==> src/rtl/ifetch_ooo6502.sv <==
// 6502 instruction fetch: a linear byte stream is split into instructions and queued for the decoder.
// Define IFETCH_RESET_VECTOR_EN to start from the FFFC/FFFD reset vector instead of RESET_PC.
module ifetch_ooo6502 #(
  parameter int unsigned DEPTH    = 4,
  parameter logic [15:0] RESET_PC = 16'h0200
) (
  input  logic        clk,
  input  logic        rst,
  output logic [15:0] addr_o,
  output logic        rd_o,
  input  logic [7:0]  din_i,
  input  logic        redirect_valid,
  input  logic [15:0] redirect_pc,
  output logic        instr_valid,
  input  logic        instr_ready,
  output logic [7:0]  instr_op,
  output logic [15:0] instr_operand,
  output logic [1:0]  instr_len,
  output logic [15:0] instr_pc
);

  localparam int unsigned PW = $clog2(DEPTH);
  localparam int unsigned CW = PW + 1;
  localparam int unsigned EW = 42;

`ifdef IFETCH_RESET_VECTOR_EN
  localparam logic [2:0] VEC_LO = 3'd0;
  localparam logic [2:0] VEC_HI = 3'd1;
`endif
  localparam logic [2:0] OPC    = 3'd2;
  localparam logic [2:0] OPR1   = 3'd3;
  localparam logic [2:0] OPR2   = 3'd4;

  logic [2:0]    state_q, state_d;
  logic          inflight_q, inflight_d;
  logic [15:0]   fetch_pc_q, fetch_pc_d;
  logic [15:0]   ipc_q, ipc_d;
  logic [7:0]    op_q, op_d;
  logic [7:0]    b2_q, b2_d;
  logic [1:0]    len_q, len_d;
`ifdef IFETCH_RESET_VECTOR_EN
  logic [7:0]    vec_lo_q, vec_lo_d;
`endif
  logic [EW-1:0] mem_q [DEPTH];
  logic [EW-1:0] mem_d [DEPTH];
  logic [PW-1:0] wr_ptr_q, wr_ptr_d;
  logic [PW-1:0] rd_ptr_q, rd_ptr_d;
  logic [CW-1:0] count_q, count_d;

  logic          push, pop, rd_c;
  logic [EW-1:0] entry;
  logic [15:0]   pc_cur, addr_c;
  logic [1:0]    opc_len;
  logic [EW-1:0] head;

  // Opcode length from the 6502 aaabbbcc layout.
  function automatic logic [1:0] op_len(input logic [7:0] op);
    logic [2:0] bbb;
    bbb = op[4:2];
    op_len = 2'd1;
    case (op[1:0])
      2'b01: op_len = (bbb == 3'd3 || bbb == 3'd6 || bbb == 3'd7) ? 2'd3 : 2'd2;
      2'b10: begin
        if (bbb == 3'd3 || bbb == 3'd7)                     op_len = 2'd3;
        else if (bbb == 3'd0 || bbb == 3'd1 || bbb == 3'd5) op_len = 2'd2;
        else                                                op_len = 2'd1;
      end
      2'b00: begin
        if (op == 8'h20)                      op_len = 2'd3;
        else if (op == 8'h00)                 op_len = 2'd2;
        else if (op == 8'h40 || op == 8'h60)  op_len = 2'd1;
        else begin
          case (bbb)
            3'd0, 3'd1, 3'd4, 3'd5: op_len = 2'd2;
            3'd3, 3'd7:             op_len = 2'd3;
            default:                op_len = 2'd1;
          endcase
        end
      end
      default: op_len = 2'd1;
    endcase
  endfunction

  always_comb begin
    state_d    = state_q;
    inflight_d = inflight_q;
    fetch_pc_d = fetch_pc_q;
    ipc_d      = ipc_q;
    op_d       = op_q;
    b2_d       = b2_q;
    len_d      = len_q;
`ifdef IFETCH_RESET_VECTOR_EN
    vec_lo_d   = vec_lo_q;
`endif
    mem_d      = mem_q;
    wr_ptr_d   = wr_ptr_q;
    rd_ptr_d   = rd_ptr_q;
    count_d    = count_q;
    push       = 1'b0;
    entry      = '0;
    pc_cur     = fetch_pc_q;
    addr_c     = 16'h0000;
    opc_len    = op_len(din_i);

    // Consume the byte requested last cycle.
    if (inflight_q) begin
      case (state_q)
`ifdef IFETCH_RESET_VECTOR_EN
        VEC_LO: begin
          vec_lo_d = din_i;
          state_d  = VEC_HI;
        end
        VEC_HI: begin
          pc_cur  = {din_i, vec_lo_q};
          state_d = OPC;
        end
`endif
        OPC: begin
          op_d  = din_i;
          len_d = opc_len;
          if (opc_len == 2'd1) begin
            push  = 1'b1;
            entry = {din_i, 16'h0000, 2'd1, ipc_q};
          end else begin
            state_d = OPR1;
          end
        end
        OPR1: begin
          b2_d = din_i;
          if (len_q == 2'd2) begin
            push    = 1'b1;
            entry   = {op_q, 8'h00, din_i, 2'd2, ipc_q};
            state_d = OPC;
          end else begin
            state_d = OPR2;
          end
        end
        OPR2: begin
          push    = 1'b1;
          entry   = {op_q, din_i, b2_q, 2'd3, ipc_q};
          state_d = OPC;
        end
        default: state_d = OPC;
      endcase
    end

    pop = (count_q != '0) && instr_ready;

    // An opcode read reserves a queue slot; a same-cycle pop is not credited, keeping instr_ready off the read path.
    rd_c = !rst && !redirect_valid &&
           ((state_d != OPC) || ((count_q + CW'(push)) < CW'(DEPTH)));
    if (rd_c) begin
      addr_c     = pc_cur;
      fetch_pc_d = pc_cur + 16'd1;
      if (state_d == OPC) ipc_d = pc_cur;
    end else begin
      fetch_pc_d = pc_cur;
    end
    inflight_d = rd_c;

    if (push) begin
      mem_d[wr_ptr_q] = entry;
      wr_ptr_d        = wr_ptr_q + PW'(1);
    end
    if (pop) rd_ptr_d = rd_ptr_q + PW'(1);
    count_d = count_q + CW'(push) - CW'(pop);

    if (redirect_valid) begin
      state_d    = OPC;
      fetch_pc_d = redirect_pc;
      inflight_d = 1'b0;
      wr_ptr_d   = '0;
      rd_ptr_d   = '0;
      count_d    = '0;
    end
  end

  always_ff @(posedge clk or posedge rst) begin
    if (rst) begin
`ifdef IFETCH_RESET_VECTOR_EN
      state_q    <= VEC_LO;
      fetch_pc_q <= 16'hFFFC;
      vec_lo_q   <= 8'h00;
`else
      state_q    <= OPC;
      fetch_pc_q <= RESET_PC;
`endif
      inflight_q <= 1'b0;
      ipc_q      <= 16'h0000;
      op_q       <= 8'h00;
      b2_q       <= 8'h00;
      len_q      <= 2'd0;
      mem_q      <= '{default: '0};
      wr_ptr_q   <= '0;
      rd_ptr_q   <= '0;
      count_q    <= '0;
    end else begin
      state_q    <= state_d;
      fetch_pc_q <= fetch_pc_d;
`ifdef IFETCH_RESET_VECTOR_EN
      vec_lo_q   <= vec_lo_d;
`endif
      inflight_q <= inflight_d;
      ipc_q      <= ipc_d;
      op_q       <= op_d;
      b2_q       <= b2_d;
      len_q      <= len_d;
      mem_q      <= mem_d;
      wr_ptr_q   <= wr_ptr_d;
      rd_ptr_q   <= rd_ptr_d;
      count_q    <= count_d;
    end
  end

  assign head          = mem_q[rd_ptr_q];
  assign rd_o          = rd_c;
  assign addr_o        = addr_c;
  assign instr_valid   = (count_q != '0);
  assign instr_op      = head[41:34];
  assign instr_operand = head[33:18];
  assign instr_len     = head[17:16];
  assign instr_pc      = head[15:0];

endmodule

==> config.mk <==
export PLATFORM = ihp-sg13g2
export DESIGN_NAME = ifetch_ooo6502
export DESIGN_NICKNAME = d
export VERILOG_FILES = /design/src/rtl/ifetch_ooo6502.sv
export SDC_FILE = /design/constraint.sdc
export NUM_CORES = 1
export LEC_CHECK = 0
export BUFFER_PORTS_ARGS = -buffer_cell sg13g2_buf_2
export CAP_MARGIN = 20
export CORE_MARGIN = 20
export CORE_UTILIZATION = 45
export CTS_CLUSTER_DIAMETER = 120
export DETAILED_ROUTE_END_ITERATION = 8
export PLACE_DENSITY = 0.77
export SYNTH_ARGS = -nofsm -noshare
export SYNTH_HDL_FRONTEND = slang
export SYNTH_SLANG_ARGS = --single-unit
==> constraint.sdc <==
create_clock -name clk -period 4.5 [get_ports clk]
set_input_delay 0.225 -clock clk [delete_from_list [all_inputs] [get_ports clk]]
set_output_delay 0.225 -clock clk [all_outputs]
set_load 0.01 [all_outputs]
==> results by group, run 1 <==
Synth
  • Post-synthesis cell type count: 36
  • Register area share after synthesis: 0.569
  • Net Count, Synth: 867
  • Post-synth top flop: dfrbpq_1
  • Post-Synthesis Cells: approximately 840
  • Synth warn: 1
  • Post-synthesis cell area: approximately 20000 µm²
  • Mean Syn Cell Area: around 23 µm²
  • #FFs+latches synth: about 230

STA
  • Setup TNS: 0 ns
  • Slew Limit Fails: 0
  • Max-fanout violation count: 0
  • Worst slew pin tran: 0.815 ns
  • Slew Limit Headroom: 0.675
  • Max Clock Freq: a little over 0.4 GHz
  • RSZ-0062 raised after global routing: no
  • Crit path time final: 2.44 ns
  • Crit share post-route: 0.542
  • Final Hold Vio Count: 0
  • Final Skew: 0.00591 ns
  • Final setup fails: 0

Detailed routing
  • Total Wirelength: ~33000 µm
  • Avg Vias per Cell: between 6 and 7
  • DR pass1 iterations: 4
  • Routed len/inst: approximately 33 µm
  • Post-DRT Antenna Nets: 0
  • Wl on Metal2: approximately 18000 µm
  • Residual DRC: 0
  • Metal3 Wirelength: roughly 16000 µm
  • DRT iter0 DRCs: ~260
  • Metal4 wire length: around 290 µm
  • Vias: about 6.8k

Job
  • Max-Cap Viols: 0

Clocking
  • Clk slew on worst S/H paths: 0.03 ns
  • Worst-Skew Late Latency: between 0.2 and 0.3 ns
  • CTS Hold Buffers Added: 0
  • CTS tree: done
  • Post-CTS Setup Bufs: 0
  • PostCTS Resize Cnt: 0
  • Clk root buf: buf_8
  • Clk buf depth: 3
  • Htree depth: 3
  • CTS Sinks: ~230
  • CTS buffer count: 38

Critical path
  • Crit Reg-Reg Startpoint: inflight_q
  • Worst-path fanout max: 8
  • Reg2reg path depth: 8
  • Worst setup startpoint: inflight_q
  • CP arrival: about 2.6 ns
  • Critical path type: reg2reg
  • Worst Setup End Kind: flip-flop
  • Critical path required time: 4.67 ns
  • Worst reg2reg setup slack: roughly 2.1 ns
  • Nature of the critical path startpoint: flip-flop

Placement
  • GPL Wtd Cong: about 0.53
  • Input/output buffers: 87
  • Hpwl dp: between 20000 and 30000 µm

GRT
  • Vias in the first global route: about 7.5k
  • First-pass GRT wire length: 52200 µm
  • Total GRT Usage: 0.0713
  • Initial antenna violation count: 0
  • Total gr overflow: 0
  • Largest net degree at the start of global routing: 9

Die
  • # Taps: 0
  • Die height: 249 µm
  • Die width: roughly 250 µm
  • Core Region: around 43000 µm²
  • Top-level I/O count: slightly below 90
  • Die ar.: around 62000 µm²
  • Rows: between 50 and 60
  • Initial cell density of the core: 0.462

Final layout
  • Share of layout cells above drive strength 1: 0.136
  • Number of fill cells in the layout: 2173
  • N_diodes: 0
  • Nets: a little over 1k
  • Layout area overhead: 12.8%

Hold path
  • Hold path startpoint: redirect_pc[5]
  • Hold Crit Class: in2reg
  • Hold Path Stages: 3

Pwr
  • Leakage dissipation: 1.44 µW
  • Worst VDD drop: about 4.2 mV
  • Cell Pwr Density: about 250 nW/µm²
  • Power, Total: roughly 5500 µW

Status
  • Status: finished, final reports clean
registers in the layout, indices dropped and copies added, names as in the netlist:
name        flops
count_q         3
fetch_pc_q     16
mem_q         168
ipc_q          16
len_q           2
inflight_q      1
rd_ptr_q        2
b2_q            8
op_q            8
wr_ptr_q        2
state_q         3
cell type report:
class	instances	area (µm²)	share of cell area
Multi-Input combinational cell	522	7710	0.346
Clock buffer	42	1690	0.0759
Timing Repair Buffer	188	1520	0.0685
Sequential cell	229	11200	0.504
Inverter	19	103	0.00465
synth_stat cells (8+ instances only):
library cell	number	area, µm²
and2_1	21	191
buf_2	24	218
a21oi_1	13	118
nor3_1	8	72.6
o21ai_1	49	445
mux4_1	42	1600
dfrbpq_1	229	11200
mux2_1	185	3360
nor2_1	28	203
a21o_1	13	165
buf_1	34	247
or3_1	12	152
inv_1	19	103
nand2_1	64	464
nand3_1	33	299
metrics by stage:
step / setup slack, ns / instance area [µm²] / utilization / hold WS (ns) / instances
after floorplan: 1.83 / 19700 / - / 0.263 / 839
after global placement: 2.05 / 20600 / 0.482 / 0.273 / 958
after detailed placement: 1.90 / 20600 / 0.482 / 0.276 / 958
after CTS: 2.03 / 22200 / 0.522 / 0.0923 / 1000
after global routing: 1.83 / 22200 / 0.522 / 0.0879 / 1000
final: 2.06 / 22200 / 0.522 / 0.116 / 1000
worst max-delay path, stage by stage (launching register included):
cell	delay (ns)
dfrbpq_1	0.23
nor2b_2	0.19
nand3_1	0.19
nand2_2	0.14
a21oi_2	0.08
nor3_1	0.64
buf_1	0.33
buf_1	0.28
mux2_1	0.23
cells in the final DEF (no fill, tap or decap), types with 5 or more instances in the layout:
cell      count
dfrbpq_1    229
mux2_1      185
buf_1       100
buf_2        88
nand2_1      64
o21ai_1      49
mux4_1       42
nand3_1      33
buf_16       32
nor2_1       28
and2_1       21
inv_1        19
a21oi_1      13
a21o_1       13
or3_1        12
buf_8        10
nor3_1        8
nand2b_1      7
and3_1        6
nor2b_1       5
power breakdown:
part | switching, µW | total (µW) | internal, µW
Sequential | 117 | 3190 | 3070
Combinational | 223 | 549 | 326
Clock | 590 | 1780 | 1190
Total | 931 | 5520 | 4590
metal layers:
metal	vias up	global-route usage	part of all wire
Metal2	3180	0.171	0.53
Metal1	3544	-	-
Metal5	-	0	0
Metal4	0	0	0.0086
Metal3	69	0.120	0.47
kinds of logic (layout without fill, tap and decap cells):
| group | after synthesis | in the layout | synth area share |
|---|---|---|---|
| flops | 229 | 229 | 0.569 |
| mux | 227 | 227 | 0.251 |
| buf+inv | 88 | 249 | 0.0399 |
| compound gates | 80 | 80 | 0.0402 |
| simple gates | 209 | 209 | 0.0948 |
| xor+xnor | 6 | 6 | 0.00442 |
worst paths after layout:
kind | endpoint
max | mem_q[151]
min | fetch_pc_q[5]
max reg2reg | mem_q[151]
min reg2reg | b2_q[1]
max in group asynchronous | mem_q[144]
min in group asynchronous | fetch_pc_q[0]
Note: power is estimated with default switching activity, not from simulation.
==> run 2, diff against run 1 <==
--- a/config.mk
+++ b/config.mk
@@ -11,7 +11,7 @@
 export CORE_UTILIZATION = 45
 export CTS_CLUSTER_DIAMETER = 120
 export DETAILED_ROUTE_END_ITERATION = 8
-export PLACE_DENSITY = 0.77
+export PLACE_DENSITY = 0.75
 export SYNTH_ARGS = -nofsm -noshare
 export SYNTH_HDL_FRONTEND = slang
 export SYNTH_SLANG_ARGS = --single-unit
==> constraint.sdc (replaced) <==
create_clock -name clk -period 2.26 [get_ports clk]
set_input_delay 0.113 -clock clk [delete_from_list [all_inputs] [get_ports clk]]
set_output_delay 0.113 -clock clk [all_outputs]
set_load 0.01 [all_outputs]
==> run 2 against run 1 <==
Sequential power rose by 99%. Design area rose by 0.80%. Sequential share of layout area fell by 0.40 points. Hold slack got worse by 0.094 ns. Setup slack got worse by 1.8 ns. Core utilization rose by 0.42 points. Final cell count rose by 1.2%. Largest cell class unchanged. Largest power group unchanged.
==> results by group, run 2 (synthesized netlist as in run 1, its figures left out) <==
Die
  • Top-level I/O count: 88 (unchanged)
  • Core Region: 42600 µm² (unchanged)
  • # Taps: 0 (unchanged)
  • Rows: 54 (unchanged)
  • Die width: 249 µm (unchanged)
  • Die height: 249 µm (unchanged)
  • Initial cell density of the core: 0.462 (unchanged)
  • Die ar.: 62100 µm² (unchanged)

Critical path
  • CP top delay family: simple AND/OR/NAND/NOR gates (unchanged)
  • CP arrival: 1.93 ns (was 2.61 ns)
  • Worst Setup EP: addr_o[14] (was mem_q[151])
  • Worst Path Buf+Inv: 2 (unchanged)
  • Critical path's largest stage delay: 0.23 ns (was 0.64 ns)
  • Crit Reg-Reg Startpoint: inflight_q (unchanged)
  • Critical path type: reg2out (was reg2reg)
  • CP Cell Sequence: nor2b_2, nand3_1, nand2_2, a221oi_1, o21ai_1, and3_2, buf_1, and2_1, buf_2 (was nor2b_2, nand3_1, nand2_2, a21oi_2, nor3_1, buf_1, buf_1, mux2_1)
  • Reg2reg path depth: 9 (was 8)
  • Worst-path fanout max: 8 (unchanged)
  • Critical path required time: 2.15 ns (was 4.67 ns)
  • Nature of the critical path startpoint: flip-flop (unchanged)
  • Worst reg2reg setup slack: 0.35 ns (was 2.06 ns)
  • Worst Setup End Kind: output port (was flip-flop)
  • Worst setup startpoint: inflight_q (unchanged)
  • Crit-path slowest cell: dfrbpq_1 (was nor3_1)
  • Reg2reg end: mem_q[107] (was mem_q[151])
  • Critical Path Stages: 9 (was 8)

Pwr
  • Worst VDD drop: 10.6 mV (was 4.23 mV)
  • Leakage dissipation: 1.42 µW (was 1.44 µW)
  • Cell Pwr Density: 491 nW/µm² (was 248 nW/µm²)

Placement
  • Hpwl dp: 25100 µm (was 25000 µm)
  • GPL Wtd Cong: 0.521 (was 0.525)
  • Input/output buffers: 87 (unchanged)
  • Placed Instance Area: 20700 µm² (was 20600 µm²)

GRT
  • Total GRT Usage: 0.0715 (was 0.0713)
  • Largest net degree at the start of global routing: 9 (unchanged)
  • Initial antenna violation count: 0 (unchanged)
  • Total gr overflow: 0 (unchanged)
  • Vias in the first global route: 7610 (was 7460)
  • First-pass GRT wire length: 52600 µm (was 52200 µm)

Final layout
  • N_diodes: 0 (unchanged)
  • Final instance area: 22400 µm² (was 22200 µm²)
  • Largest register by flop count: mem_q (unchanged)
  • Layout area overhead: 13.7% (was 12.8%)
  • Max reg flops: 168 (unchanged)
  • Nets: 1038 (was 1026)
  • Most common cell after layout, fill and taps aside: dfrbpq_1 (unchanged)
  • Biggest regs: mem_q (168), fetch_pc_q (16), ipc_q (16) (unchanged)
  • Most frequent cells in the layout: 229 x dfrbpq_1, 185 x mux2_1, 100 x buf_1 (unchanged)
  • Share of layout cells above drive strength 1: 0.147 (was 0.136)

Detailed routing
  • DR pass1 iterations: 4 (unchanged)
  • Vias: 6804 (was 6793)
  • Residual DRC: 0 (unchanged)
  • Avg Vias per Cell: 6.72 (was 6.79)
  • Total Wirelength: 33600 µm (was 33400 µm)
  • Routed len/inst: 33.2 µm (was 33.4 µm)
  • DRT iter0 DRCs: 271 (was 259)
  • Post-DRT Antenna Nets: 0 (unchanged)

Hold path
  • Hold Crit Class: in2reg (unchanged)

STA
  • Crit path time final: ~2.0 ns
  • Setup TNS: 0 ns (unchanged)
  • RSZ-0062 raised after global routing: no (unchanged)
  • Max Clock Freq: between 0.4 and 0.5 GHz
  • Hold Worst Slack: 0.0223 ns (was 0.116 ns)
  • Max-fanout violation count: 0 (unchanged)
  • Final setup fails: 0 (unchanged)
  • Final Skew: 0.00688 ns (was 0.00591 ns)
  • Slew Limit Headroom: 0.830 (was 0.675)
  • Crit share post-route: 0.902
  • Final Hold Vio Count: 0 (unchanged)
  • Worst slew pin tran: 0.425 ns (was 0.815 ns)
  • Slew Limit Fails: 0 (unchanged)

Clocking
  • CTS Sinks: 229 (unchanged)
  • Worst-Skew Late Latency: 0.29 ns (about the same)
  • Htree depth: 3 (unchanged)
  • Clk root buf: buf_8 (unchanged)
  • Post-CTS Setup Bufs: 0 (unchanged)
  • CTS buffer count: 38 (unchanged)
  • CTS tree: done (unchanged)
  • Clk slew on worst S/H paths: 0.02 ns (was 0.03 ns)
  • Clk buf depth: 3 (unchanged)

Job
  • Max-Cap Viols: 0 (unchanged)

Status
  • Status: finished, final reports clean (unchanged)
==> run 2: cell types whose count changed in the layout (fill, tap and decap cells not counted), sizes merged <==
cell / before / now
buf: 230 / 240
dlygate4sd3: 0 / 2
==> run 2: worst reg2reg max path: cells and delay by family, from the launching register on <==
| family | cells | stage delay (ns) |
|---|---|---|
| buffers and inverters | 2 | 0.50 |
| flip-flops | 1 | 0.23 |
| multiplexers | 1 | 0.21 |
| AND/OR/NAND/NOR | 6 | 0.85 |
==> run 2: area by class of cell <==
| class | count | area [µm²] |
|---|---|---|
| Sequential cell | 229 | 11200 |
| Fill cell | 2198 | 20200 |
| Multi-Input combinational cell | 522 | 7720 |
| Inverter | 19 | 103 |
| Clock buffer | 42 | 1690 |
| Timing Repair Buffer | 200 | 1690 |
==> run 2: metrics by stage <==
step | util | worst slack [ns] | total power [µW] | std cells
after detailed placement | 0.485 | 0.290 | 7510 | 968
after CTS | 0.526 | 0.0853 | 11100 | 1012
after global placement | 0.485 | 0.359 | 7480 | 968
after floorplan | - | 0.599 | 7120 | 839
after global routing | 0.526 | 0.00703 | 11300 | 1012
final | 0.526 | 0.221 | 11000 | 1012
==> run 2: per-layer routing <==
layer | vias up | global-route usage | wire (µm)
Metal1 | 3566 | - | -
Metal2 | 3155 | 0.169 | 17500
Metal3 | 83 | 0.122 | 15700
Metal4 | 0 | 0 | 401
Metal5 | - | 0 | 0
==> run 2: worst min path at each step <==
stage | startpoint | to | slack, ns | depth (start not counted)
6_report | redirect_pc[0] | fetch_pc_q[0] | 0.02 | 3
5_1_grt | redirect_pc[0] | fetch_pc_q[0] | 0.002 | 3
4_1_cts | redirect_pc[0] | fetch_pc_q[0] | 0.001 | 3
3_5_place_dp | op_q[7] | op_q[7] | 0.28 | 2
3_3_place_gp | op_q[2] | op_q[2] | 0.27 | 2
2_1_floorplan | redirect_pc[5] | fetch_pc_q[5] | 0.23 | 2
==> run 2: where the power goes <==
part,switching [µW],internal (µW)
registers,232,6120
clock network,1170,2380
logic,452,653
total,1860,9150
==> run 2: what timing repair did <==
action                                  4_1_cts  5_1_grt
endpoints found under the setup margin        0       14
resized for setup                             0        3
endpoints found under the hold margin         2        0
hold buffers                                  2        0
==> run 3, diff against run 2 <==
--- a/config.mk
+++ b/config.mk
@@ -11,7 +11,7 @@
 export CORE_UTILIZATION = 45
 export CTS_CLUSTER_DIAMETER = 120
 export DETAILED_ROUTE_END_ITERATION = 8
-export PLACE_DENSITY = 0.75
+export PLACE_DENSITY = 0.61
 export SYNTH_ARGS = -nofsm -noshare
 export SYNTH_HDL_FRONTEND = slang
 export SYNTH_SLANG_ARGS = --single-unit
==> run 3 against run 2 <==
Critical path depth rose by 11. Count of clock-buffer cells in the layout did not move. Design area rose by 0.76%. Combinational power barely moved. Die area did not move. Clock power barely moved. First-iteration DRC count rose by 7.7%. Flip-flop and latch count did not move. Sequential power barely moved. Sequential share of layout area fell by 0.38 points. Largest cell class unchanged. Highest routed layer unchanged.
==> results by group, run 3 (synthesized netlist as in run 1, its figures left out) <==
Status
  • Status: finished, final reports clean (unchanged)

Final layout
  • Most frequent cells in the layout: 229 x dfrbpq_1, 185 x mux2_1, 117 x buf_1 (was 229 x dfrbpq_1, 185 x mux2_1, 100 x buf_1)
  • Share of layout cells above drive strength 1: 0.150 (was 0.147)
  • Most common cell after layout, fill and taps aside: dfrbpq_1 (unchanged)
  • N_diodes: 0 (unchanged)
  • Number of fill cells in the layout: 2237 (was 2198)
  • Multi-input gate area: 7720 µm² (unchanged)
  • Non-filler instance count after layout: 1036 (was 1012)
  • FF+latch area: 11200 µm² (unchanged)
  • Final instance area: 22600 µm² (was 22400 µm²)
  • Nets: 1062 (was 1038)
  • Largest register by flop count: mem_q (unchanged)
  • Biggest regs: mem_q (168), fetch_pc_q (16), ipc_q (16) (unchanged)
  • Layout area overhead: 14.6% (was 13.7%)
  • Max reg flops: 168 (unchanged)

Pwr
  • Leakage dissipation: 1.40 µW (was 1.42 µW)
  • Worst VDD drop: 7.16 mV (was 10.6 mV)
  • Clock Power Share: 0.324 (was 0.323)
  • Internal power: 9150 µW (about the same)
  • Reg power frac: 0.577 (about the same)
  • P_sw: 1850 µW (was 1860 µW)
  • Combinational Power Share: 0.099 (was 0.100)
  • Cell Pwr Density: 487 nW/µm² (was 491 nW/µm²)
  • Switching Share: 0.168 (was 0.169)

Clocking
  • CTS buffer count: 38 (unchanged)
  • CTS Sinks: 229 (unchanged)
  • Htree depth: 3 (unchanged)
  • CTS tree: done (unchanged)
  • Clk slew on worst S/H paths: 0.02 ns (about the same)
  • Clk buf depth: 3 (unchanged)
  • Worst-Skew Late Latency: 0.29 ns (about the same)
  • Clk root buf: buf_8 (unchanged)

STA
  • Final Hold Vio Count: 0 (unchanged)
  • Slew Limit Fails: 0 (unchanged)
  • Crit path time final: 2.11 ns (was 2.04 ns)
  • Final setup fails: 0 (unchanged)
  • Slew Limit Headroom: 0.829 (was 0.830)
  • Worst slew pin tran: 0.428 ns (was 0.425 ns)
  • Max Clock Freq: 0.474 GHz (was 0.490 GHz)
  • Crit share post-route: 0.933 (was 0.902)
  • Final Skew: 0.00492 ns (was 0.00688 ns)
  • Final setup margin: 0.150 ns (was 0.221 ns)
  • Max-fanout violation count: 0 (unchanged)

Hold path
  • Hold path startpoint: redirect_pc[10] (was redirect_pc[0])
  • WHS Endpoint: fetch_pc_q[10] (was fetch_pc_q[0])
  • Hold Crit Class: in2reg (unchanged)
  • Hold Path Stages: 3 (unchanged)

Critical path
  • Critical path required time: 2.44 ns (was 2.15 ns)
  • Critical path type: reg2reg (was reg2out)
  • Crit Reg-Reg Startpoint: inflight_q (unchanged)
  • Reg2reg path depth: 20 (was 9)
  • Worst-path fanout max: 6 (was 8)
  • Nature of the critical path startpoint: flip-flop (unchanged)
  • Reg2reg end: mem_q[32] (was mem_q[107])
  • Worst Setup End Kind: flip-flop (was output port)
  • Worst reg2reg setup slack: 0.15 ns (was 0.35 ns)
  • CP arrival: 2.29 ns (was 1.93 ns)

Detailed routing
  • Post-DRT Antenna Nets: 0 (unchanged)
  • Routed len/inst: 32.4 µm (was 33.2 µm)
  • Avg Vias per Cell: 6.63 (was 6.72)
  • Total Wirelength: 33600 µm (about the same)
  • DRT iter0 DRCs: 292 (was 271)
  • DR pass1 iterations: 4 (unchanged)
  • Vias: 6865 (was 6804)
  • Residual DRC: 0 (unchanged)

GRT
  • Total GRT Usage: 0.0716 (was 0.0715)
  • Initial antenna violation count: 0 (unchanged)
  • Total gr overflow: 0 (unchanged)
  • Largest net degree at the start of global routing: 9 (unchanged)
  • Vias in the first global route: 7582 (was 7610)
  • First-pass GRT wire length: 52500 µm (was 52600 µm)

Placement
  • Hpwl dp: 24500 µm (was 25100 µm)
  • Input/output buffers: 87 (unchanged)
  • Inst Count DP: 970 (was 968)
  • GPL Wtd Cong: 0.511 (was 0.521)
  • Placed Instance Area: 20700 µm² (about the same)
  • Pre-CTS setup slack: 0.284 ns (was 0.290 ns)

Die
  • Initial cell density of the core: 0.462 (unchanged)
  • Die width: 249 µm (unchanged)
  • Die ar.: 62100 µm² (unchanged)
  • Rows: 54 (unchanged)
  • Die height: 249 µm (unchanged)
  • Core Region: 42600 µm² (unchanged)
  • Top-level I/O count: 88 (unchanged)
  • # Taps: 0 (unchanged)

Job
  • Max-Cap Viols: 0 (unchanged)
## run 3: per-stage QoR
stage / total power, µW / hold slack [ns] / TNS [ns] / util
2_1_floorplan: 7120 / 0.230 / 0 / -
3_3_place_gp: 7490 / 0.272 / 0 / 0.485
3_5_place_dp: 7500 / 0.275 / 0 / 0.485
4_1_cts: 11100 / 0.0000335 / 0 / 0.526
5_1_grt: 11300 / 0.00710 / -0.277 / 0.530
6_report: 11000 / 0.0248 / 0 / 0.530
## run 3: timing repair
action                     4_1_cts  5_1_grt
pin swaps                        1        3
resized for setup                0        4
hold endpoints to repair         2        1
setup endpoints to repair       11       14
setup buffers                    1       20
hold buffers                     2        1
## run 3: how the worst max path moves through the flow
stage | from | to | slack (ns) | depth (start not counted)
after floorplan | rst | fetch_pc_q[6] | 0.60 | 4
after CTS | inflight_q | addr_o[12] | 0.12 | 9
after global placement | din_i[2] | ipc_q[0] | 0.32 | 9
final | inflight_q | mem_q[32] | 0.15 | 20
after detailed placement | din_i[2] | ipc_q[0] | 0.28 | 9
after global routing | inflight_q | mem_q[32] | -0.05 | 20
## run 3: layout make-up
cell class | count | share of cell area
Inverter | 19 | 0.00458
Multi-Input combinational cell | 522 | 0.342
Timing Repair Buffer | 224 | 0.0823
Clock buffer | 42 | 0.0747
Sequential cell | 229 | 0.497
## run 3: critical path, stage by stage (launching register included)
cell and delay [ns]:
dfrbpq_1 0.24, nor2b_2 0.19, nand3_1 0.09, buf_4 0.10
buf_1 0.07, buf_1 0.07, buf_1 0.07, buf_1 0.07
buf_1 0.06, buf_1 0.06, buf_1 0.06, buf_1 0.07
buf_1 0.07, buf_1 0.06, buf_1 0.06, buf_1 0.06
buf_1 0.06, buf_1 0.06, buf_1 0.13, nor2_1 0.20
mux2_1 0.15
## run 3: power groups by stage
stage          Combinational (µW)  Clock, µW  Sequential, µW
2_1_floorplan                 818          0            6300
3_3_place_gp                 1100          0            6390
3_5_place_dp                 1100          0            6390
4_1_cts                      1110       3600            6350
5_1_grt                      1190       3740            6390
6_report                     1090       3570            6340
## run 3: routing by layer
layer | vias up | routed length [µm] | part of all wire | track usage
Metal5 | - | 0 | 0 | 0
Metal4 | 0 | 266 | 0.0079 | 0
Metal3 | 41 | 15800 | 0.47 | 0.121
Metal2 | 3207 | 17500 | 0.52 | 0.170
Metal1 | 3617 | - | - | -
